===== config.mk =====
export PLATFORM = ihp-sg13g2
export DESIGN_NAME = card_dealer_flat
export DESIGN_NICKNAME = d
export VERILOG_FILES = /design/src/rtl/card_dealer_if.sv /design/src/rtl/card_dealer.sv /design/src/flat_wrapper.sv
export SDC_FILE = /design/constraint.sdc
export NUM_CORES = 1
export LEC_CHECK = 0
export ABC_CLOCK_PERIOD_IN_PS = 3100
export BUFFER_PORTS_ARGS = -buffer_cell sg13g2_buf_4
export CAP_MARGIN = 0
export CELL_PAD_IN_SITES_DETAIL_PLACEMENT = 0
export CELL_PAD_IN_SITES_GLOBAL_PLACEMENT = 1
export CORE_ASPECT_RATIO = 0.7
export CORE_MARGIN = 22
export CORE_UTILIZATION = 30
export DETAILED_ROUTE_END_ITERATION = 8
export PLACE_DENSITY_LB_ADDON = 0.2
export SYNTH_ARGS = -nofsm -noshare
export SYNTH_HDL_FRONTEND = slang
export SYNTH_SLANG_ARGS = --single-unit
export TNS_END_PERCENT = 30

===== constraint.sdc =====
create_clock -name i_clk -period 3.1 [get_ports i_clk]
set_input_delay 0.155 -clock i_clk [delete_from_list [all_inputs] [get_ports i_clk]]
set_output_delay 0.155 -clock i_clk [all_outputs]
set_load 0.005 [all_outputs]

===== src/rtl/card_dealer_if.sv =====
// Request/card bus between the deck source and the player/dealer hand controllers.
// master drives draw/shuffle/seed controls; slave (the dealer) returns card data and strobes.
interface card_dealer_if;
    logic        i_drawReq;
    logic        i_dest;
    logic        i_shuffle;
    logic        i_seedLoad;
    logic [15:0] i_seed;
    logic        o_busy;
    logic        o_addPlayer;
    logic        o_addDealer;
    logic [3:0]  o_cardValue;
    logic [3:0]  o_cardRank;
    logic [1:0]  o_cardSuit;
    logic [5:0]  o_cardsRemaining;
    logic        o_deckEmpty;
    logic        o_error;

    modport master (
        output i_drawReq, i_dest, i_shuffle, i_seedLoad, i_seed,
        input  o_busy, o_addPlayer, o_addDealer, o_cardValue, o_cardRank,
               o_cardSuit, o_cardsRemaining, o_deckEmpty, o_error
    );

    modport slave (
        input  i_drawReq, i_dest, i_shuffle, i_seedLoad, i_seed,
        output o_busy, o_addPlayer, o_addDealer, o_cardValue, o_cardRank,
               o_cardSuit, o_cardsRemaining, o_deckEmpty, o_error
    );
endinterface


===== src/rtl/card_dealer.sv =====
// Single-deck card source: LFSR pick + linear probe over a 52-bit used mask (CARD_DEALER_STACKED_EN: sequential pick).
// Latency: add strobe 3..54 cycles after an accepted request; o_error one cycle after a rejected one.
// Backpressure: o_busy high while drawing; requests are ignored until it drops, shuffles are held until idle.
module card_dealer #(
    parameter logic [15:0] SEED = 16'hACE1
) (
    input logic          i_clk,
    input logic          i_reset,
    card_dealer_if.slave bus
);
    typedef enum logic [1:0] {IDLE, PICK, PROBE, DEAL} state_t;

    state_t      state_q, state_d;
    logic [15:0] lfsr_q;
    logic [51:0] used_q;
    logic [5:0]  idx_q;
    logic [5:0]  rem_q;
    logic        dest_q;
    logic        shuffle_pend_q;
    logic        add_player_q, add_dealer_q, error_q;
    logic [3:0]  value_q, rank_q;
    logic [1:0]  suit_q;

    logic        apply_shuffle, accept, deal, error_d;
    logic [5:0]  pick_idx, next_idx, suit_base;
    logic [1:0]  suit_d;
    logic [3:0]  rank_d;

    assign next_idx = (idx_q == 6'd51) ? 6'd0 : idx_q + 6'd1;

`ifdef CARD_DEALER_STACKED_EN
    logic [5:0] ptr_q;
    assign pick_idx = ptr_q;
`else
    // 64-entry LFSR window folded onto 52 slots; the probe absorbs the resulting bias.
    assign pick_idx = (lfsr_q[5:0] >= 6'd52) ? lfsr_q[5:0] - 6'd12 : lfsr_q[5:0];
`endif

    always_comb begin
        state_d       = state_q;
        apply_shuffle = 1'b0;
        accept        = 1'b0;
        deal          = 1'b0;
        error_d       = 1'b0;
        case (state_q)
            IDLE: begin
                if (bus.i_shuffle || shuffle_pend_q) begin
                    apply_shuffle = 1'b1;
                end else if (bus.i_drawReq) begin
                    if (rem_q == 6'd0) begin
                        error_d = 1'b1;
                    end else begin
                        accept  = 1'b1;
                        state_d = PICK;
                    end
                end
            end
            PICK:  state_d = PROBE;
            PROBE: begin
                if (!used_q[idx_q]) begin
                    deal    = 1'b1;
                    state_d = DEAL;
                end
            end
            DEAL:    state_d = IDLE;
            default: state_d = IDLE;
        endcase
    end

    always_comb begin
        if (idx_q >= 6'd39) begin
            suit_d    = 2'd3;
            suit_base = 6'd39;
        end else if (idx_q >= 6'd26) begin
            suit_d    = 2'd2;
            suit_base = 6'd26;
        end else if (idx_q >= 6'd13) begin
            suit_d    = 2'd1;
            suit_base = 6'd13;
        end else begin
            suit_d    = 2'd0;
            suit_base = 6'd0;
        end
        rank_d = 4'(idx_q - suit_base) + 4'd1;
    end

    always_ff @(posedge i_clk or posedge i_reset) begin
        if (i_reset) begin
            lfsr_q <= SEED;
        end else if (bus.i_seedLoad) begin
            lfsr_q <= (bus.i_seed == 16'd0) ? SEED : bus.i_seed;
        end else begin
            lfsr_q <= {1'b0, lfsr_q[15:1]} ^ (lfsr_q[0] ? 16'hB400 : 16'h0000);
        end
    end

    always_ff @(posedge i_clk or posedge i_reset) begin
        if (i_reset) begin
            state_q        <= IDLE;
            used_q         <= '0;
            idx_q          <= '0;
            rem_q          <= 6'd52;
            dest_q         <= 1'b0;
            shuffle_pend_q <= 1'b0;
            add_player_q   <= 1'b0;
            add_dealer_q   <= 1'b0;
            error_q        <= 1'b0;
            value_q        <= '0;
            rank_q         <= '0;
            suit_q         <= '0;
        end else begin
            state_q      <= state_d;
            error_q      <= error_d;
            add_player_q <= deal && !dest_q;
            add_dealer_q <= deal && dest_q;
            if (accept) dest_q <= bus.i_dest;
            if (state_q == PICK) begin
                idx_q <= pick_idx;
            end else if (state_q == PROBE && !deal) begin
                idx_q <= next_idx;
            end
            if (apply_shuffle) begin
                shuffle_pend_q <= 1'b0;
            end else if (bus.i_shuffle && state_q != IDLE) begin
                shuffle_pend_q <= 1'b1;
            end
            if (apply_shuffle) begin
                used_q <= '0;
                rem_q  <= 6'd52;
            end else if (deal) begin
                used_q[idx_q] <= 1'b1;
                rem_q         <= rem_q - 6'd1;
                rank_q        <= rank_d;
                suit_q        <= suit_d;
                value_q       <= (rank_d > 4'd10) ? 4'd10 : rank_d;
            end
        end
    end

`ifdef CARD_DEALER_STACKED_EN
    always_ff @(posedge i_clk or posedge i_reset) begin
        if (i_reset) begin
            ptr_q <= '0;
        end else if (apply_shuffle) begin
            ptr_q <= '0;
        end else if (deal) begin
            ptr_q <= next_idx;
        end
    end
`endif

    assign bus.o_busy           = (state_q != IDLE);
    assign bus.o_addPlayer      = add_player_q;
    assign bus.o_addDealer      = add_dealer_q;
    assign bus.o_cardValue      = value_q;
    assign bus.o_cardRank       = rank_q;
    assign bus.o_cardSuit       = suit_q;
    assign bus.o_cardsRemaining = rem_q;
    assign bus.o_deckEmpty      = (rem_q == 6'd0);
    assign bus.o_error          = error_q;
endmodule

===== src/flat_wrapper.sv =====
// flat-port wrapper written by rule: the top's interface ports become plain ports
module card_dealer_flat 
#(
    parameter logic [15:0] SEED = 16'hACE1
)
  (i_clk, i_reset, bus_i_drawReq, bus_i_dest, bus_i_shuffle, bus_i_seedLoad, bus_i_seed, bus_o_busy, bus_o_addPlayer, bus_o_addDealer, bus_o_cardValue, bus_o_cardRank, bus_o_cardSuit, bus_o_cardsRemaining, bus_o_deckEmpty, bus_o_error);
  card_dealer_if bus_i ();
  input logic i_clk;
  input logic i_reset;
  input wire logic [$bits(bus_i.i_drawReq)-1:0] bus_i_drawReq;
  input wire logic [$bits(bus_i.i_dest)-1:0] bus_i_dest;
  input wire logic [$bits(bus_i.i_shuffle)-1:0] bus_i_shuffle;
  input wire logic [$bits(bus_i.i_seedLoad)-1:0] bus_i_seedLoad;
  input wire logic [$bits(bus_i.i_seed)-1:0] bus_i_seed;
  output wire logic [$bits(bus_i.o_busy)-1:0] bus_o_busy;
  output wire logic [$bits(bus_i.o_addPlayer)-1:0] bus_o_addPlayer;
  output wire logic [$bits(bus_i.o_addDealer)-1:0] bus_o_addDealer;
  output wire logic [$bits(bus_i.o_cardValue)-1:0] bus_o_cardValue;
  output wire logic [$bits(bus_i.o_cardRank)-1:0] bus_o_cardRank;
  output wire logic [$bits(bus_i.o_cardSuit)-1:0] bus_o_cardSuit;
  output wire logic [$bits(bus_i.o_cardsRemaining)-1:0] bus_o_cardsRemaining;
  output wire logic [$bits(bus_i.o_deckEmpty)-1:0] bus_o_deckEmpty;
  output wire logic [$bits(bus_i.o_error)-1:0] bus_o_error;
  assign bus_i.i_drawReq = bus_i_drawReq;
  assign bus_i.i_dest = bus_i_dest;
  assign bus_i.i_shuffle = bus_i_shuffle;
  assign bus_i.i_seedLoad = bus_i_seedLoad;
  assign bus_i.i_seed = bus_i_seed;
  assign bus_o_busy = bus_i.o_busy;
  assign bus_o_addPlayer = bus_i.o_addPlayer;
  assign bus_o_addDealer = bus_i.o_addDealer;
  assign bus_o_cardValue = bus_i.o_cardValue;
  assign bus_o_cardRank = bus_i.o_cardRank;
  assign bus_o_cardSuit = bus_i.o_cardSuit;
  assign bus_o_cardsRemaining = bus_i.o_cardsRemaining;
  assign bus_o_deckEmpty = bus_i.o_deckEmpty;
  assign bus_o_error = bus_i.o_error;
  card_dealer #(.SEED(SEED)) u_core (.i_clk(i_clk), .i_reset(i_reset), .bus(bus_i));
endmodule

===== ihp-sg13g2_excerpts/config.mk =====
# Excerpt of ihp-sg13g2/config.mk
# A value set with ?= is a default, which the design's own settings replace.
export DONT_USE_CELLS += \
sg13g2_lgcp_1 \
sg13g2_sighold \
sg13g2_slgcp_1 \
sg13g2_dfrbp_2
export IO_PLACER_V ?= Metal2
export IO_PLACER_H ?= Metal3
export CORE_MARGIN ?= 17.5
export PLACE_DENSITY ?= 0.65
export MIN_ROUTING_LAYER    ?= Metal2
export MAX_ROUTING_LAYER    ?= Metal5

===== ihp-sg13g2_excerpts/tech.lef =====
# Excerpt of ihp-sg13g2/lef/sg13g2_tech.lef
LAYER Metal1
  TYPE ROUTING ;
  DIRECTION HORIZONTAL ;
  PITCH 0.42 ;
  WIDTH 0.16 ;
END Metal1
LAYER Metal2
  TYPE ROUTING ;
  DIRECTION VERTICAL ;
  PITCH 0.48 ;
  WIDTH 0.20 ;
END Metal2
LAYER Metal3
  TYPE ROUTING ;
  DIRECTION HORIZONTAL ;
  PITCH 0.42 ;
  WIDTH 0.20 ;
END Metal3
LAYER Metal4
  TYPE ROUTING ;
  DIRECTION VERTICAL ;
  PITCH 0.48 ;
  WIDTH 0.20 ;
END Metal4
LAYER Metal5
  TYPE ROUTING ;
  DIRECTION HORIZONTAL ;
  PITCH 0.42 ;
  WIDTH 0.20 ;
END Metal5
# Excerpt of ihp-sg13g2/lef/sg13g2_stdcell.lef
SITE CoreSite
  CLASS CORE ;
  SIZE 0.48 BY 3.78 ;
END CoreSite

===== ihp-sg13g2_excerpts/setRC.tcl =====
# Excerpt of ihp-sg13g2/setRC.tcl
# Resistance in kohm and capacitance in pF, per um of wire. Final timing uses extracted values instead.
set_layer_rc -layer Metal2 -resistance 2.53519E-03 -capacitance 1.69121E-04
set_layer_rc -layer Metal3 -resistance 1.54329E-03 -capacitance 1.82832E-04
set_layer_rc -layer Metal4 -resistance 6.31424E-04 -capacitance 1.66454E-04
set_layer_rc -layer Metal5 -resistance 6.84051E-04 -capacitance 8.57431E-05
set_wire_rc -signal -resistance 2.07259E-03 -capacitance 1.73072E-04
set_wire_rc -clock -resistance 2.48603E-03 -capacitance 1.44812E-04

===== ihp-sg13g2_excerpts/cells.lib =====
/* An excerpt, not the whole library; the values are those that the flow read. It holds, for a
   selection of cell families, the type with the most total area after synthesis of the first run.
   Some cells of the worst setup path after layout of the first run are included. Delay tables are
   given for some arcs of that path, cut to the rows and columns near its slews and loads. Where
   several tables fit an arc's edges, the slowest sets its delay; tables that set no delay on this
   path are left out. The other tables are samples, cut to their first index points. Everything else
   is left out. */
/* ihp-sg13g2/lib/sg13g2_stdcell_typ_1p20V_25C.lib */
library (sg13g2_stdcell_typ_1p20V_25C) {
  delay_model : table_lookup;
  capacitive_load_unit (1,pf);
  leakage_power_unit : "1pW";
  time_unit : "1ns";
  voltage_unit : "1V";
  nom_temperature : 25;
  nom_voltage : 1.2;
  operating_conditions (sg13g2_stdcell_typ_1p20V_25C) {
    process : 1;
    temperature : 25;
    voltage : 1.2;
  }
  power_lut_template (POWER_7x7ds1) {
    variable_1 : input_transition_time;
    variable_2 : total_output_net_capacitance;
  }
  lu_table_template (TIMING_DELAY_7x7ds1) {
    variable_1 : input_net_transition;
    variable_2 : total_output_net_capacitance;
  }
  power_lut_template (passive_POWER_7x1ds1) {
    variable_1 : input_transition_time;
  }
  cell (sg13g2_a21oi_2) {
    area : 14.5152;
    pin (Y) {
      direction : "output";
      function : "!((A1*A2)+B1)";
      max_capacitance : 0.6;
      timing () {
        related_pin : "B1";
        timing_sense : negative_unate;
        timing_type : combinational;
        when : "(A1 * !A2)";
        cell_rise (TIMING_DELAY_7x7ds1) {
          index_1 ("0.174, 0.3294");
          index_2 ("0.001, 0.0468");
          values ( \
            "0.0811689, 0.246335", \
            "0.101726, 0.305888" \
          );
        }
      }
    }
    pin (A1) {
      direction : "input";
      capacitance : 0.00581304;
      rise_capacitance : 0.00575811;
      fall_capacitance : 0.00586796;
    }
    pin (A2) {
      direction : "input";
      capacitance : 0.00608028;
      rise_capacitance : 0.00617136;
      fall_capacitance : 0.0059892;
    }
    pin (B1) {
      direction : "input";
      capacitance : 0.00564011;
      rise_capacitance : 0.00578165;
      fall_capacitance : 0.00549856;
    }
  }
  cell (sg13g2_buf_1) {
    area : 7.2576;
    pin (X) {
      direction : "output";
      function : "A";
      max_capacitance : 0.3;
      timing () {
        related_pin : "A";
        timing_sense : positive_unate;
        timing_type : combinational;
        cell_rise (TIMING_DELAY_7x7ds1) {
          index_1 ("0.0186, 0.0966, 0.174, 0.3294");
          index_2 ("0.039, 0.0648");
          values ( \
            "0.158891, 0.230819", \
            "0.192875, 0.26469", \
            "0.214343, 0.286279", \
            "0.246186, 0.317797" \
          );
        }
      }
    }
    pin (A) {
      direction : "input";
      capacitance : 0.00226339;
      rise_capacitance : 0.00229273;
      fall_capacitance : 0.00223405;
    }
  }
  cell (sg13g2_dfrbpq_1) {
    area : 48.9888;
    cell_leakage_power : 510.516;
    pin (Q) {
      direction : "output";
      function : "IQ";
      max_capacitance : 0.3;
      timing () {
        related_pin : "CLK";
        timing_sense : non_unate;
        timing_type : rising_edge;
        cell_rise (TIMING_DELAY_7x7ds1) {
          index_1 ("0.0186, 0.0966");
          index_2 ("0.039, 0.0648, 0.108");
          values ( \
            "0.264872, 0.336742, 0.456284", \
            "0.303134, 0.374646, 0.494267" \
          );
        }
      }
    }
    pin (CLK) {
      direction : "input";
      capacitance : 0.00276968;
      rise_capacitance : 0.00296935;
      fall_capacitance : 0.00253673;
      internal_power () {
        rise_power (passive_POWER_7x1ds1) {
          index_1 ("0.0186, 0.0966");
          values ( \
            "0.0110468, 0.0106605" \
          );
        }
      }
    }
    pin (D) {
      direction : "input";
      capacitance : 0.00141962;
      rise_capacitance : 0.00140953;
      fall_capacitance : 0.00142972;
    }
    pin (RESET_B) {
      direction : "input";
      capacitance : 0.00508666;
      rise_capacitance : 0.00509659;
      fall_capacitance : 0.00507838;
    }
    ff (IQ,IQN) {
      clear : "RESET_B'";
      clocked_on : "CLK";
      next_state : "D";
    }
  }
  cell (sg13g2_inv_1) {
    area : 5.4432;
    pin (Y) {
      direction : "output";
      function : "!(A)";
      max_capacitance : 0.3;
      timing () {
        related_pin : "A";
        timing_sense : negative_unate;
        timing_type : combinational;
        cell_rise (TIMING_DELAY_7x7ds1) {
          index_1 ("0.0186, 0.0966");
          index_2 ("0.001, 0.0234, 0.039");
          values ( \
            "0.0205647, 0.0848969, 0.128137", \
            "0.0398334, 0.127379, 0.172342" \
          );
        }
      }
    }
    pin (A) {
      direction : "input";
      capacitance : 0.00286745;
      rise_capacitance : 0.0029192;
      fall_capacitance : 0.00281571;
    }
  }
  cell (sg13g2_mux2_1) {
    area : 18.144;
    pin (X) {
      direction : "output";
      function : "(!S*A0)+(S*A1)";
      max_capacitance : 0.3;
      timing () {
        related_pin : "S";
        timing_sense : negative_unate;
        timing_type : combinational;
        when : "(A0 * !A1)";
        cell_fall (TIMING_DELAY_7x7ds1) {
          index_1 ("0.174, 0.3294");
          index_2 ("0.001, 0.0234, 0.039");
          values ( \
            "0.193266, 0.259153, 0.295551", \
            "0.223782, 0.289763, 0.326061" \
          );
        }
      }
    }
    pin (A0) {
      direction : "input";
      capacitance : 0.00278055;
      rise_capacitance : 0.00282301;
      fall_capacitance : 0.00273808;
    }
    pin (A1) {
      direction : "input";
      capacitance : 0.00288461;
      rise_capacitance : 0.0029269;
      fall_capacitance : 0.00284232;
    }
    pin (S) {
      direction : "input";
      capacitance : 0.00505031;
      rise_capacitance : 0.00509659;
      fall_capacitance : 0.00500403;
    }
  }
  cell (sg13g2_nand2_1) {
    area : 7.2576;
    cell_leakage_power : 81.2456;
    pin (Y) {
      direction : "output";
      function : "!(A*B)";
      max_capacitance : 0.3;
    }
    pin (A) {
      direction : "input";
      capacitance : 0.00288593;
      rise_capacitance : 0.00292764;
      fall_capacitance : 0.00284422;
    }
    pin (B) {
      direction : "input";
      capacitance : 0.00297812;
      rise_capacitance : 0.00309603;
      fall_capacitance : 0.0028602;
    }
  }
  cell (sg13g2_nand4_1) {
    area : 10.8864;
    pin (Y) {
      direction : "output";
      function : "!(A*B*C*D)";
      max_capacitance : 0.3;
      timing () {
        related_pin : "A";
        timing_sense : negative_unate;
        timing_type : combinational;
        cell_fall (TIMING_DELAY_7x7ds1) {
          index_1 ("0.0186, 0.0966");
          index_2 ("0.001, 0.0234");
          values ( \
            "0.0571422, 0.23621", \
            "0.0832838, 0.269501" \
          );
        }
      }
    }
    pin (A) {
      direction : "input";
      capacitance : 0.00287103;
      rise_capacitance : 0.00290247;
      fall_capacitance : 0.00283958;
    }
    pin (B) {
      direction : "input";
      capacitance : 0.00301034;
      rise_capacitance : 0.00310698;
      fall_capacitance : 0.00291369;
    }
    pin (C) {
      direction : "input";
      capacitance : 0.00302907;
      rise_capacitance : 0.00313842;
      fall_capacitance : 0.00291972;
    }
    pin (D) {
      direction : "input";
      capacitance : 0.00299934;
      rise_capacitance : 0.00312127;
      fall_capacitance : 0.00287742;
    }
  }
  cell (sg13g2_o21ai_1) {
    area : 9.072;
    cell_leakage_power : 126.64;
    pin (Y) {
      direction : "output";
      function : "!((A1+A2)*B1)";
      max_capacitance : 0.3;
      internal_power () {
        related_pin : "B1";
        rise_power (POWER_7x7ds1) {
          index_1 ("0.0186, 0.0966, 0.174");
          index_2 ("0.001, 0.0234");
          values ( \
            "0.00172614, 0.00224959", \
            "0.00156982, 0.00200902", \
            "0.00172095, 0.00186158" \
          );
        }
      }
    }
    pin (A1) {
      direction : "input";
      capacitance : 0.00337155;
      rise_capacitance : 0.00346418;
      fall_capacitance : 0.00327892;
    }
    pin (A2) {
      direction : "input";
      capacitance : 0.0033406;
      rise_capacitance : 0.00352754;
      fall_capacitance : 0.00315366;
    }
    pin (B1) {
      direction : "input";
      capacitance : 0.00320963;
      rise_capacitance : 0.00329962;
      fall_capacitance : 0.00311964;
    }
  }
}

==> After elaboration in Yosys (flattened, before gate mapping) <==
Index checks and enable logic that the tools add are counted.
{ "word_totals": {"out_inout_bits": 21, "register_bits": 97, "wordCells": 94, "inputBits": 22} }
{ "op_classes": {"bitwise_logic": 3, "reduce_logical": 17, "n_addsub": 5, "magnitude_cmp": 7, "eq_ne": 8, "muxes": 41} }
{ "op_table": {"columns": ["op", "n"], "rows": [
  ["52-bit two-way mux", 2],
  ["52-bit bitwise OR", 1],
  ["16-bit two-way mux", 3],
  ["6-bit two-way mux", 6],
  ["1-bit two-way mux", 17],
  ["16-bit logical NOT", 1],
  ["4-bit two-way mux", 4],
  ["15-bit by 16-bit bitwise XOR with 16-bit output", 1],
  ["6-bit greater-or-equal comparator (second input constant)", 2],
  ["2-bit two-way mux", 6],
  ["2-bit inequality test (second input constant)", 4],
  ["2-bit case mux with 4 select lines", 1],
  ["2-bit nonzero test", 4],
  ["6-bit by 7-bit < comparator with 1-bit output (second input constant)", 1],
  ["6-bit by 1-bit adder with 6-bit output (second input constant)", 1],
  ["1-bit binary-select mux with 6-bit select", 1],
  ["1-bit demux with 6-bit select", 1],
  ["6-bit == test (second input constant)", 1],
  ["6-bit by 1-bit greater-or-equal comparator with 1-bit output (second input constant)", 1],
  ["6-bit by 4-bit greater-or-equal comparator with 1-bit output (second input constant)", 1],
  ["6-bit by 5-bit greater-or-equal comparator with 1-bit output (second input constant)", 1],
  ["6-bit logical NOT", 1],
  ["6-bit by 1-bit subtractor with 6-bit output (second input constant)", 1],
  ["6-bit by 4-bit subtractor with 6-bit output (second input constant)", 1],
  ["12 further kinds", 18]
]} }

==> Longest topological paths before layout <==
Gate-level depths: netlist of the first run.
{ "depth": {"word_depth": 8, "ltp_mapped": 11, "depth_no_buf": 7} }

==> Worst setup path after synthesis of the first run <==
Ideal clock, no wire load.
{ "synth_path": {"path_type": "flip-flop to flip-flop", "startpoint": "register u_core.idx_q[0]", "endpoint": "register u_core.rem_q[3], in the netlist u_core.bus.o_cardsRemaining[3]", "synth_period_minus_slack_ps": 1390, "path_stages_with_launch": 11, "t_required_ps": 2974, "t_arrival_ps": 1264, "n_path_buf": 3, "path_slack_ps": 1710, "setup_time_ps": 126, "cell_sequence": "dfrbpq_1 buf_8 mux4_1 mux2_1 nand2b_1 nand4_1 a21o_1 buf_2 buf_2 o21ai_1 a21oi_1"} }
{ "synth_between": {"elab_chain_cells": 5} }
{ "synth_rtl": {"columns": ["item", "line_no", "source"], "rows": [
  ["start, declared", "card_dealer.sv:16", "logic [5:0] idx_q;"],
  ["start signal, assigned", "card_dealer.sv:118", "idx_q <= pick_idx;"],
  ["start signal, assigned", "card_dealer.sv:120", "idx_q <= next_idx;"],
  ["1-bit binary-select mux with 6-bit select", "card_dealer.sv:60", "if (!used_q[idx_q]) begin"],
  ["1-bit two-way mux (not written as such)", "card_dealer.sv:60", null],
  ["1-bit two-way mux", "card_dealer.sv:60", null],
  ["1-bit two-way mux", "card_dealer.sv:45", "case (state_q)"],
  ["2-bit nonzero test (no line)", null, null],
  ["end signal, assigned", "card_dealer.sv:132", "rem_q <= rem_q - 6'd1;"],
  ["end, declared", "card_dealer.sv:17", "logic [5:0] rem_q;"]
]} }
Every way passes these cells. The select of a mux whose other input is x is not followed.
A chain may end at the register's enable or synchronous reset.

==> Worst setup path after layout of the first run <==
{ "layout_path": {"startpoint": "register u_core.idx_q[0]", "endpoint": "register u_core.suit_q[1], in the netlist u_core.bus.o_cardSuit[1]"} }
{ "layout_between": {"elab_chain_cells": 5, "word_cells_on_any_way": 9, "cone_classes": "order compare (2); mux (6); reduce/logical (1)"} }
{ "layout_rtl": {"columns": ["item", "line_no", "source"], "rows": [
  ["1-bit binary-select mux with 6-bit select", "card_dealer.sv:60", null],
  ["1-bit two-way mux (not written as such)", "card_dealer.sv:60", null],
  ["1-bit two-way mux", "card_dealer.sv:60", null],
  ["1-bit two-way mux", "card_dealer.sv:45", null],
  ["2-bit AND reduction (no line)", null, null],
  ["end signal, assigned", "card_dealer.sv:134", "suit_q <= suit_d;"],
  ["end, declared", "card_dealer.sv:22", "logic [1:0] suit_q;"]
]} }
Several ways; a longest one is shown, not always the timed one. The select of a mux whose other input is x is not followed.

==> The excerpt's cells in the synthesized netlist of the first run <==
{ "synth_cell_usage": {"columns": ["cell", "n", "area_um2"], "rows": [
  ["dfrbpq_1", 96, 4702.9],
  ["o21ai_1", 87, 789.3],
  ["nand2_1", 82, 595.1],
  ["mux2_1", 23, 417.3],
  ["buf_1", 26, 188.7],
  ["inv_1", 18, 98.0],
  ["nand4_1", 6, 65.3],
  ["a21oi_2", 1, 14.5],
  ["types not in the excerpt (24)", 190, 2189.8],
  ["total", 529, 9060.9]
]} }

==> Slew, load and delay along the final worst setup path of the first run <==
Extracted parasitics: loads include the wires, and delays are computed at the effective capacitance, not at the whole load.
{ "layout_launch": {"path_type": "flip-flop to flip-flop", "launch_clk_at_ns": 0.2948} }
{ "layout_arcs": {"columns": ["cell", "arc", "edges", "input_wire_delay_ns", "input_slew_ns", "output_load_pF", "arc_delay_ns", "t_out_ns"], "rows": [
  ["dfrbpq_1", "CLK to Q", "rise to rise", 0.0000, 0.0298, 0.0689, 0.3525, 0.6473],
  ["buf_1", "A to X", "rise to rise", 0.0020, 0.2824, 0.0576, 0.2878, 0.9372],
  ["mux4_1", "S0 to X", "rise to fall", 0.0007, 0.2393, 0.0059, 0.2928, 1.2308],
  ["mux2_1", "A1 to X", "fall to fall", 0.0001, 0.0491, 0.0041, 0.1199, 1.3507],
  ["nand2b_1", "B to Y", "fall to rise", 0.0000, 0.0382, 0.0034, 0.0402, 1.3910],
  ["nand4_1", "A to Y", "rise to fall", 0.0000, 0.0317, 0.0193, 0.2088, 1.5998],
  ["a21oi_2", "B1 to Y", "fall to rise", 0.0004, 0.2385, 0.0204, 0.1661, 1.7663],
  ["buf_1", "A to X", "rise to rise", 0.0003, 0.1359, 0.0405, 0.2075, 1.9741],
  ["buf_1", "A to X", "rise to rise", 0.0005, 0.1702, 0.0506, 0.2449, 2.2196],
  ["mux2_1", "S to X", "rise to fall", 0.0015, 0.2111, 0.0031, 0.2068, 2.4278],
  ["inv_1", "A to Y", "fall to rise", 0.0000, 0.0392, 0.0045, 0.0365, 2.4643]
]} }
{ "layout_path_end": {"t_arrival_ns": 2.4644, "t_required_ns": 3.2806, "path_slack_ns": 0.8162} }

==> metrics.yaml, run 1 <==
detailed_routing:
  num_vias: 3958
  drt-total-wl_um: 19700
  ant_nets: 0
  drtIter0Drc: 157
  drc: 0
  post_drt_wl_per_cell_um: 32.9
  firstDrtPassIters: 4
  via_per_inst: 6.60
floorplanning:
  n_tap_cell: 0
  start_util_pct: 30.4
  core.rowCount: 38
  io_pins: 43
  die_w_um: 252
  core_area_mm2: 0.0298
  dieArea_mm2: 0.0477
  die_y_um: 189
final_layout:
  finalNetCount: 624
  areaGrowthSynthToFinish_pct: 14.7
  fill_cells: 1908
  diodes: 0
  final_area_mm2: 0.0104
  drive_gt1_share_pct: 11.3
global_routing:
  grt_start_max_net_pins: 17
  grt_first_pass_wirelength_um: 30600
  grt_pass1_vias: 4315
  overflow: 0
  gr-usage-all-layers_pct: 5.72
  antenna_found_initial: 0
placed_design:
  globalplace.congestion: 0.477
  place.port_buffers: 42
  post-dp-hpwl_um: 15500
  postPlaceCellArea_mm2: 0.00964
yosys:
  synthMuxAreaShare_pct: 8.81
  synthDistinctLibCells: 32
  ys_seq_area_share_pct: 51.9
  ys_ff_latch: 96
  synth_ff_type: "dfrbpq_1"
  synth_compound_area_share_pct: 13.6
  synth.net_count: 551
  ys_warn_count: 1
  synth-simple-area-share_pct: 18.3
  synthXorXnorAreaFrac_pct: 1.44
  synth.avg_cell_area_um2: 17.1
  syn_area_mm2: 0.00906
  synth_cells: 529
  synth_comb_area_leader: "simple AND/OR/NAND/NOR gates"
hold_path:
  hold_start: "bus_i_seed[7]"
  hp-class: "input port to flop"
  min_path_cells: 2
  holdPathEnd: "u_core.lfsr_q[7]"
critical_path:
  r2r_start: "u_core.idx_q[0]"
  path_max_fanout: 8
  worstPathRequired_ns: 3.28
  cpMaxStageDelayCell: "dfrbpq_1"
  ff2ff_setup_slack_ns: 0.82
  worst_setup_path_start_kind: "flop"
  startpoint: "u_core.idx_q[0]"
  cp_common_cell: "buf_1"
  r2r_cells: 10
  crit_buf_inv: 4
  cp_top_family: "buffers and inverters"
  cp-end-kind: "flop"
  path_cells: "buf_1 -> mux4_1 -> mux2_1 -> nand2b_1 -> nand4_1 -> a21oi_2 -> buf_1 -> buf_1 -> mux2_1 -> inv_1"
  r2r-end: "u_core.bus.o_cardSuit[1]"
  max_stage_delay_ns: 0.35
  critPathKind: "flop to flop"
  arrival_ns: 2.46
sta:
  finalClockSkew_ns: 0.0118
  hold_violations: 0
  drv_fanout: 1
  max_clock_freq_mhz: 438
  final-max-slew-violation-count: 0
  fin_crit_sh_pct: 73.7
  final.min_clock_period_ns: 2.28
  fin_setup_tns_ns: 0
  worstMarginPinSlew_ns: 0.508
  relSlewSlack_pct: 79.7
  finalSetupViolCount: 0
  grt_setup_unrepaired: "no"
clocking:
  cts-root-buf: "buf_8"
  postCtsSetupRepairBufs: 0
  cts_resized: 0
  clk_pin_slew_worst_paths_ns: 0.03
  cts.sinks: 96
  cts_buffers: 17
  cts_tree: "done"
  clk-insertion-delay-late_ns: 0.30
  cts.path.max_buffers: 2
  holdBufCountCts: 0
  htree_levels: 4
power:
  ir_drop_mv: 7.28
  p_per_area_mw_per_mm2: 474
  p_leak_nw: 1270
outcome:
  violations: "fanout limit"
  status: "complete, but fails checks"
run:
  drv_cap: 0
[through the flow]
stage | utilization, % | instances | power (mW) | setup slack, ns | hold slack (ns)
detailed placement | 32.4 | 583 | 3.80 | 0.818 | 0.261
global route | 34.9 | 600 | 5.18 | 0.666 | 0.00628
finish | 34.9 | 600 | 4.92 | 0.816 | 0.0195
floorplan | - | 529 | 3.31 | 1.08 | 0.236
CTS | 34.9 | 600 | 4.95 | 0.807 | 0.00160
global placement | 32.4 | 583 | 3.81 | 0.887 | 0.264
[where the power goes]
| part | total (mW) | switching [mW] | internal, mW |
|---|---|---|---|
| Sequential | 2.16 | 0.126 | 2.03 |
| Clock | 1.15 | 0.372 | 0.772 |
| Combinational | 1.62 | 0.946 | 0.678 |
[layer usage]
layer | wire length [um] | track usage (%)
Metal2 | 9040 | 11.8
Metal3 | 10500 | 11.1
Metal4 | 205 | 0
Metal5 | 0 | 0
[worst max path at each step]
stage / endpoint / cells after the start
after floorplan: u_core.bus.o_addDealer / 1
after global placement: u_core.bus.o_cardSuit[1] / 10
after detailed placement: u_core.bus.o_cardSuit[1] / 10
after CTS: u_core.bus.o_cardSuit[1] / 10
after global routing: u_core.bus.o_cardSuit[1] / 10
final: u_core.bus.o_cardSuit[1] / 10
[registers in the layout, indices dropped and copies added, names as in the netlist]
signal	flops
u_core.bus.o_cardRank	4
u_core.idx_q	6
u_core.state_q	2
u_core.bus.o_cardsRemaining	6
u_core.bus.o_cardValue	3
u_core.bus.o_addPlayer	1
u_core.bus.o_error	1
u_core.bus.o_cardSuit	2
u_core.used_q	52
u_core.lfsr_q	16
u_core.shuffle_pend_q	1
u_core.dest_q	1
u_core.bus.o_addDealer	1
[kinds of logic (layout without fill, tap and decap cells)]
logic type | count (synthesis) | after routing
buffers and inverters | 62 | 133
AO/OA/AOI/OAI | 128 | 128
flip-flops | 96 | 96
AND/OR/NAND/NOR | 201 | 201
multiplexers | 33 | 33
XOR/XNOR | 9 | 9
[cell usage in the layout (no fill, tap or decap), types with 4 or more instances in the layout]
master     n
nand4_1    6
nor3_1     5
mux4_1    10
xnor2_1    7
nand3_1   12
buf_1     54
mux2_1    23
and2_1     4
a221oi_1   9
inv_1     18
nor2_1    44
nor4_1     9
nand2_1   82
nand2_2    4
buf_4     42
a22oi_1    5
or2_1      6
o21ai_1   87
a21oi_1   23
nor2b_1    7
dfrbpq_1  96
buf_16    16
nand2b_1  15
[cells in the mapped netlist, types with 2 or more instances]
cell,n,area [um^2]
a21o_1,3,38.1
a21oi_1,23,209
a221oi_1,9,131
a22oi_1,5,54.2
and2_1,4,36.3
buf_1,26,189
buf_2,9,81.6
buf_4,3,43.5
buf_8,5,118
dfrbpq_1,96,4700
inv_1,18,98.0
mux2_1,23,417
mux4_1,10,381
nand2_1,82,595
nand2_2,4,43.5
nand2b_1,15,136
nand3_1,12,109
nand3b_1,3,38.1
nand4_1,6,65.3
nor2_1,44,319
nor2b_1,7,63.5
nor3_1,5,45.4
nor4_1,9,98.0
o21ai_1,87,789
or2_1,6,54.4
or3_1,2,25.4
xnor2_1,7,102
xor2_1,2,29.0
[layout make-up]
cell class	count	area, um^2	share of cell area, %
inverters	19	105	1.01
clock buffers	17	749	7.21
flip-flops and latches	96	4700	45.3
repair buffers	97	1010	9.73
multi-input cells	371	3820	36.8
No activity file was read; power rests on OpenSTA's default activity.
==> run 2: changes to the inputs <==
--- a/config.mk
+++ b/config.mk
@@ -5,7 +5,8 @@
 export SDC_FILE = /design/constraint.sdc
 export NUM_CORES = 1
 export LEC_CHECK = 0
-export ABC_CLOCK_PERIOD_IN_PS = 3100
+export ABC_AREA = 1
+export ABC_CLOCK_PERIOD_IN_PS = 2100
 export BUFFER_PORTS_ARGS = -buffer_cell sg13g2_buf_4
 export CAP_MARGIN = 0
 export CELL_PAD_IN_SITES_DETAIL_PLACEMENT = 0
==> constraint.sdc (replaced) <==
create_clock -name i_clk -period 2.1 [get_ports i_clk]
set_input_delay 0.105 -clock i_clk [delete_from_list [all_inputs] [get_ports i_clk]]
set_output_delay 0.105 -clock i_clk [all_outputs]
set_load 0.005 [all_outputs]
==> metrics.yaml, run 2 <==
global_routing:
  antenna_found_initial: 0  # unchanged
  gr-usage-all-layers_pct: 5.55  # -0.17 points
  grt_first_pass_wirelength_um: 30500  # -0.16%
  overflow: 0  # unchanged
  grt_pass1_vias: 4479  # +3.8%
  grt_start_max_net_pins: 17  # unchanged
clocking:
  cts.sinks: 96  # unchanged
  cts-root-buf: "buf_8"
  cts.path.max_buffers: 2  # unchanged
  cts_buffers: 17  # unchanged
  clk_pin_slew_worst_paths_ns: 0.03  # about the same
  clk-insertion-delay-late_ns: 0.30  # about the same
  cts_tree: "done"
  htree_levels: 4  # unchanged
power:
  switching_power_mw: 2.09  # +45%
  p_per_area_mw_per_mm2: 652  # +37%
  finalPower_mw: 6.98  # +42%
  clockPowerShare_pct: 24.4  # +1.1 points
  ir_drop_mv: 9.72  # +34%
  p_comb_share_pct: 30.9  # -2.1 points
  swShare_pct: 29.9  # +0.60 points
  p_int_mw: 4.89  # +41%
  seqPwrFrac_pct: 44.7  # +0.9 points
  p_leak_nw: 1260  # -0.75%
run:
  drv_cap: 0  # unchanged
critical_path:
  ff2ff_setup_slack_ns: 0.17  # -0.65 ns
  worstPathRequired_ns: 2.26  # -1.02 ns
  path_max_fanout: 8  # unchanged
  r2r_cells: 12  # +2
  cpMaxStageDelayCell: "dfrbpq_1"
  path_cells: "nor2_2 -> buf_1 -> a22oi_1 -> nand3_1 -> nand3_1 -> nor2b_1 -> nand2_1 -> nor2_2 -> buf_1 -> buf_1 -> nand3_1 -> a21oi_1"
  critPathKind: "flop to flop"
  cp-end-kind: "flop"
  worst_setup_path_start_kind: "flop"
  endpoint: "u_core.used_q[11]"
  r2r_start: "u_core.idx_q[1]"
  r2r-end: "u_core.used_q[11]"
  max_stage_delay_ns: 0.31  # -0.04 ns
  arrival_ns: 2.09  # -0.37 ns
  startpoint: "u_core.idx_q[1]"
detailed_routing:
  drt-total-wl_um: 19700  # -0.18%
  firstDrtPassIters: 4  # unchanged
  ant_nets: 0  # unchanged
  via_per_inst: 6.13  # -7.0%
  post_drt_wl_per_cell_um: 28.5  # -13%
  drtIter0Drc: 174  # +11%
  drc: 0  # unchanged
  num_vias: 4245  # +7.3%
final_layout:
  largest_reg_flops: 52  # unchanged
  drive_gt1_share_pct: 14.0  # +2.7 points
  multi_input_area_mm2: 0.00339  # -11%
  finalNetCount: 716  # +15%
  areaGrowthSynthToFinish_pct: 16.9
  registers.top_by_ff_count: "u_core.used_q"
  top_regs: "u_core.used_q x52, u_core.lfsr_q x16"
  seqCellArea_mm2: 0.00470  # unchanged
  diodes: 0  # unchanged
  final_cell_mix: "96 x dfrbpq_1, 89 x inv_1, 69 x nand3_1"
  final_area_mm2: 0.0107  # +3.1%
  final_common_cell: "dfrbpq_1"
  fill_cells: 1926  # +0.94%
placed_design:
  postPlaceCellArea_mm2: 0.00972  # +0.81%
  post-dp-hpwl_um: 15000  # -2.8%
  place.port_buffers: 42  # unchanged
  globalplace.congestion: 0.487  # +2.1%
sta:
  worstMarginPinSlew_ns: 0.524  # +0.0152 ns
  finalSetupViolCount: 0  # unchanged
  final-max-slew-violation-count: 0  # unchanged
  hold_violations: 0  # unchanged
  finalClockSkew_ns: 0.00426  # -0.00755 ns
  grt_setup_unrepaired: "no"
  max_clock_freq_mhz: 518  # +18%
  relSlewSlack_pct: 79.1  # -0.61 points
  final.min_clock_period_ns: 1.93  # -0.353 ns
  drv_fanout: 1  # unchanged
  fin_setup_tns_ns: 0  # unchanged
  fin_crit_sh_pct: 91.9  # +18 points
floorplanning:
  dieArea_mm2: 0.0481  # +0.86%
  core_area_mm2: 0.0299  # +0.46%
  core.rowCount: 38  # unchanged
  die_y_um: 190  # +0.41%
  io_pins: 43  # unchanged
  n_tap_cell: 0  # unchanged
  start_util_pct: 30.6  # +0.19 points
  die_w_um: 253  # +0.44%
yosys:
  synth_comb_area_leader: "simple AND/OR/NAND/NOR gates"
  synthXorXnorAreaFrac_pct: 2.38  # +0.94 points
  synthMuxAreaShare_pct: 0.594  # -8.2 points
  yosys.area.top_type_share_pct: 51.4  # -0.55 points
  synthDistinctLibCells: 29  # -9.4%
  ys_warn_count: 1  # unchanged
  synth.avg_cell_area_um2: 15.6  # -9.1%
  synth_cells: 588  # +11%
  synth-simple-area-share_pct: 20.9  # +2.6 points
  netlist_top_cells_count: "96 x dfrbpq_1, 89 x inv_1, 69 x nand3_1, 67 x a21oi_1, 51 x nand2_1"
  synth_ff_type: "dfrbpq_1"
  synth.net_count: 610  # +11%
  synthTopCellsByArea: "dfrbpq_1 51%, nand3_1 6.8%, a21oi_1 6.6%"
  ys_ff_latch: 96  # unchanged
  syn_area_mm2: 0.00916  # +1.1%
  yosysMostFrequentCell: "dfrbpq_1"
  yosysTopAreaCell: "dfrbpq_1"
  synth_compound_area_share_pct: 13.2  # -0.45 points
  ys_seq_area_share_pct: 51.4  # -0.55 points
outcome:
  violations: "fanout limit"
  status: "complete, but fails checks"
hold_path:
  hold_start: "bus_i_seed[0]"
  hp-class: "input port to flop"
## run 2: timing repair
action	in CTS	in global routing
resized for setup	0	0
endpoints found under the setup margin	0	5
hold buffers	13	0
setup buffers	0	4
hold endpoints to repair	13	0
## run 2: cell type report
| type | instances | share of cell area, % |
|---|---|---|
| clock buffers | 17 | 7.00 |
| inverters | 94 | 4.93 |
| multi-input cells | 365 | 31.7 |
| flip-flops and latches | 96 | 43.9 |
| repair buffers | 120 | 12.5 |
## run 2: how the worst min path moves through the flow
stage               slack (ns)  cells after the start                     end
floorplan                 0.20                      2       u_core.lfsr_q[14]
global placement          0.24                      1  u_core.bus.o_addPlayer
detailed placement        0.24                      1  u_core.bus.o_addPlayer
CTS                      0.002                      3        u_core.lfsr_q[0]
global route             0.008                      3       u_core.lfsr_q[11]
finish                    0.02                      3        u_core.lfsr_q[0]
## run 2: per-layer routing
layer / vias to the layer above / track usage, % / routed length (um)
Metal5: - / 0 / 0
Metal4: 0 / 0 / 200
Metal2: 1973 / 12.5 / 9800
Metal3: 61 / 9.96 / 9700
Metal1: 2211 / - / -
## run 2: power by group through the flow
stage	clock network, mW	logic [mW]	registers (mW)
final	1.70	2.16	3.12
after global routing	1.80	2.40	3.15
after CTS	1.73	2.17	3.12
after detailed placement	0	2.14	3.14
after global placement	0	2.12	3.14
after floorplan	0	1.69	3.08
## run 2: cell families (layout without fill, tap and decap cells)
family	after synthesis	after routing
AND/OR/NAND/NOR	220	220
flip-flops	96	96
XOR/XNOR	15	15
buffers and inverters	127	231
multiplexers	3	3
AO/OA/AOI/OAI	127	127
## run 2: stage by stage
step	util [%]	setup WS, ns	hold slack (ns)	instances
after floorplan	-	0.132	0.201	588
after global placement	32.5	0.232	0.239	658
after detailed placement	32.5	0.209	0.239	658
after CTS	35.7	0.158	0.00240	688
after global routing	35.8	0.0245	0.00848	692
final	35.8	0.170	0.0206	692
## run 2: worst max-delay path, delay by kind of cell (launching register included)
| kind | cells | cell delay, ns |
|---|---|---|
| simple gates | 7 | 0.79 |
| buf+inv | 3 | 0.47 |
| flops | 1 | 0.31 |
| compound gates | 2 | 0.23 |
==> run 3: changes to the inputs <==
--- a/config.mk
+++ b/config.mk
@@ -7,7 +7,6 @@
 export LEC_CHECK = 0
 export ABC_AREA = 1
 export ABC_CLOCK_PERIOD_IN_PS = 2100
-export BUFFER_PORTS_ARGS = -buffer_cell sg13g2_buf_4
 export CAP_MARGIN = 0
 export CELL_PAD_IN_SITES_DETAIL_PLACEMENT = 0
 export CELL_PAD_IN_SITES_GLOBAL_PLACEMENT = 1
@@ -15,6 +14,7 @@
 export CORE_MARGIN = 22
 export CORE_UTILIZATION = 30
 export DETAILED_ROUTE_END_ITERATION = 8
+export DONT_BUFFER_PORTS = 1
 export PLACE_DENSITY_LB_ADDON = 0.2
 export SYNTH_ARGS = -nofsm -noshare
 export SYNTH_HDL_FRONTEND = slang
==> metrics.yaml, run 3 (synthesis results as in run 2) <==
power:
  p_leak_nw: 1280  # +1.7%
  p_per_area_mw_per_mm2: 666  # +2.2%
  ir_drop_mv: 13.7  # +41%
  finalPower_mw: 6.78  # -2.9%
final_layout:
  seqCellArea_mm2: 0.00470  # unchanged
  top_regs: "u_core.used_q x52, u_core.lfsr_q x16"
  finalNetCount: 677  # -5.4%
  areaGrowthSynthToFinish_pct: 11.1
  diodes: 0  # unchanged
  multi_input_area_mm2: 0.00339  # unchanged
  final_common_cell: "dfrbpq_1"
  drive_gt1_share_pct: 7.35  # -6.7 points
  registers.top_by_ff_count: "u_core.used_q"
  final_cell_mix: "96 x dfrbpq_1, 89 x inv_1, 69 x nand3_1"
  fill_cells: 1969  # +2.2%
  final_core_util_pct: 34.0  # -1.8 points
  fin_cells: 653  # -5.6%
  largest_reg_flops: 52  # unchanged
critical_path:
  worstPathRequired_ns: 2.27  # about the same
  r2r_cells: 12  # unchanged
  cp-end-kind: "flop"
  arrival_ns: 2.06  # -0.03 ns
  critPathKind: "flop to flop"
  path_max_fanout: 8  # unchanged
  worst_setup_path_start_kind: "flop"
floorplanning:
  core_area_mm2: 0.0299  # unchanged
  dieArea_mm2: 0.0481  # unchanged
  start_util_pct: 30.6  # unchanged
  die_w_um: 253  # unchanged
  n_tap_cell: 0  # unchanged
  die_y_um: 190  # unchanged
  io_pins: 43  # unchanged
  core.rowCount: 38  # unchanged
detailed_routing:
  post_drt_wl_per_cell_um: 30.1  # +5.6%
  via_per_inst: 6.24  # +1.8%
  num_vias: 4077  # -4.0%
  ant_nets: 0  # unchanged
  drtIter0Drc: 175  # +0.57%
  drt-total-wl_um: 19600  # -0.31%
  drc: 0  # unchanged
  firstDrtPassIters: 4  # unchanged
outcome:
  violations: "fanout limit"
  status: "complete, but fails checks"
hold_path:
  hp-class: "input port to async pin"
sta:
  finalSetupViolCount: 0  # unchanged
  relSlewSlack_pct: 80.4  # +1.2 points
  finalClockSkew_ns: 0.00342  # -0.000835 ns
  fin_setup_tns_ns: 0  # unchanged
  drv_fanout: 1  # unchanged
  final-max-slew-violation-count: 0  # unchanged
  grt_setup_unrepaired: "no"
  hold_violations: 0  # unchanged
  worstMarginPinSlew_ns: 0.492  # -0.0312 ns
  fin_ws_ns: 0.219  # +0.0491 ns
  final.min_clock_period_ns: 1.88  # -0.0491 ns
  fin_crit_sh_pct: 89.6  # -2.3 points
  max_clock_freq_mhz: 532  # +2.6%
global_routing:
  grt_start_max_net_pins: 32  # +15
  gr-max-usage-layer: "Metal2"
  gr-usage-all-layers_pct: 5.65  # +0.098 points
  gr-usage-metal4_pct: 0  # unchanged
  grt_pass1_vias: 4337  # -3.2%
  globalRoutemetal3Util_pct: 10.5  # +0.51 points
  grt_first_pass_wirelength_um: 30500  # about the same
  antenna_found_initial: 0  # unchanged
  overflow: 0  # unchanged
  grtUsagemetal2_pct: 12.3  # -0.21 points
placed_design:
  post-dp-hpwl_um: 14500  # -3.2%
  place.port_buffers: 0  # -100%
  placed_cells: 611  # -7.1%
  dp_slack_ns: 0.218  # +0.00906 ns
  globalplace.congestion: 0.485  # -0.31%
clocking:
  cts.sinks: 96  # unchanged
  cts.path.max_buffers: 2  # unchanged
  cts_buffers: 17  # unchanged
  clk_pin_slew_worst_paths_ns: 0.03  # about the same
  postCtsSetupRepairBufs: 0  # unchanged
  cts_tree: "done"
  clk-insertion-delay-late_ns: 0.30  # about the same
  cts-root-buf: "buf_8"
  htree_levels: 4  # unchanged
run:
  drv_cap: 0  # unchanged
[run 3: cell count changes in the layout (fill, tap and decap cells not counted)]
cell,previous run,this run
buf_2,10,4
buf_1,53,55
buf_4,43,0
dlygate4sd3_1,13,21
[run 3: final cells by class]
class                           count  share of cell area [%]
Clock buffer                       17                    7.36
Timing Repair Buffer               81                    7.88
Multi-Input combinational cell    365                    33.3
Inverter                           94                    5.19
Sequential cell                    96                    46.2
[run 3: path summary, 6_finish.rpt]
path	end	startpoint	slack, ns
worst max-delay path	u_core.used_q[0]	u_core.idx_q[1]	0.22
worst min-delay path	u_core.used_q[25]	i_reset	0.17
worst max register to register	u_core.used_q[0]	u_core.idx_q[1]	0.22
worst min register to register	u_core.lfsr_q[14]	u_core.lfsr_q[15]	0.25
max in group asynchronous	u_core.bus.o_addPlayer	i_reset	1.36
min in group i_clk	u_core.lfsr_q[5]	bus_i_seed[7]	0.17
[run 3: metrics by stage]
step / area, um^2 / hold slack (ns)
final: 10200 / 0.171
after global routing: 10200 / 0.182
after CTS: 10100 / 0.136
after detailed placement: 9050 / 0.196
after global placement: 9050 / 0.195
after floorplan: 9160 / 0.201
[run 3: where the power goes]
part	switching, mW	internal, mW	total [mW]
clock network	0.558	1.14	1.70
logic	1.31	0.628	1.94
registers	0.185	2.96	3.14
total	2.05	4.72	6.78
[run 3: per-layer routing]
layer	vias up	routed length (um)
Metal5	-	7
Metal4	4	196
Metal3	39	10000
Metal2	1895	9400
Metal1	2139	-
[run 3: what timing repair did]
item / CTS / global route
hold buffers: 21 / 0
gates resized for setup: 0 / 1
endpoints found under the setup margin: 0 / 1
hold endpoints to repair: 19 / 0
[run 3: critical path, cell delays in order (launching register included)]
cell,delay [ns]
dfrbpq_1,0.33
nor2_2,0.20
buf_1,0.15
a21oi_1,0.08
nand4_1,0.12
and2_1,0.11
a21oi_1,0.09
nand2_1,0.08
nor2_2,0.10
buf_1,0.14
buf_1,0.17
nand3_1,0.10
a21oi_1,0.09
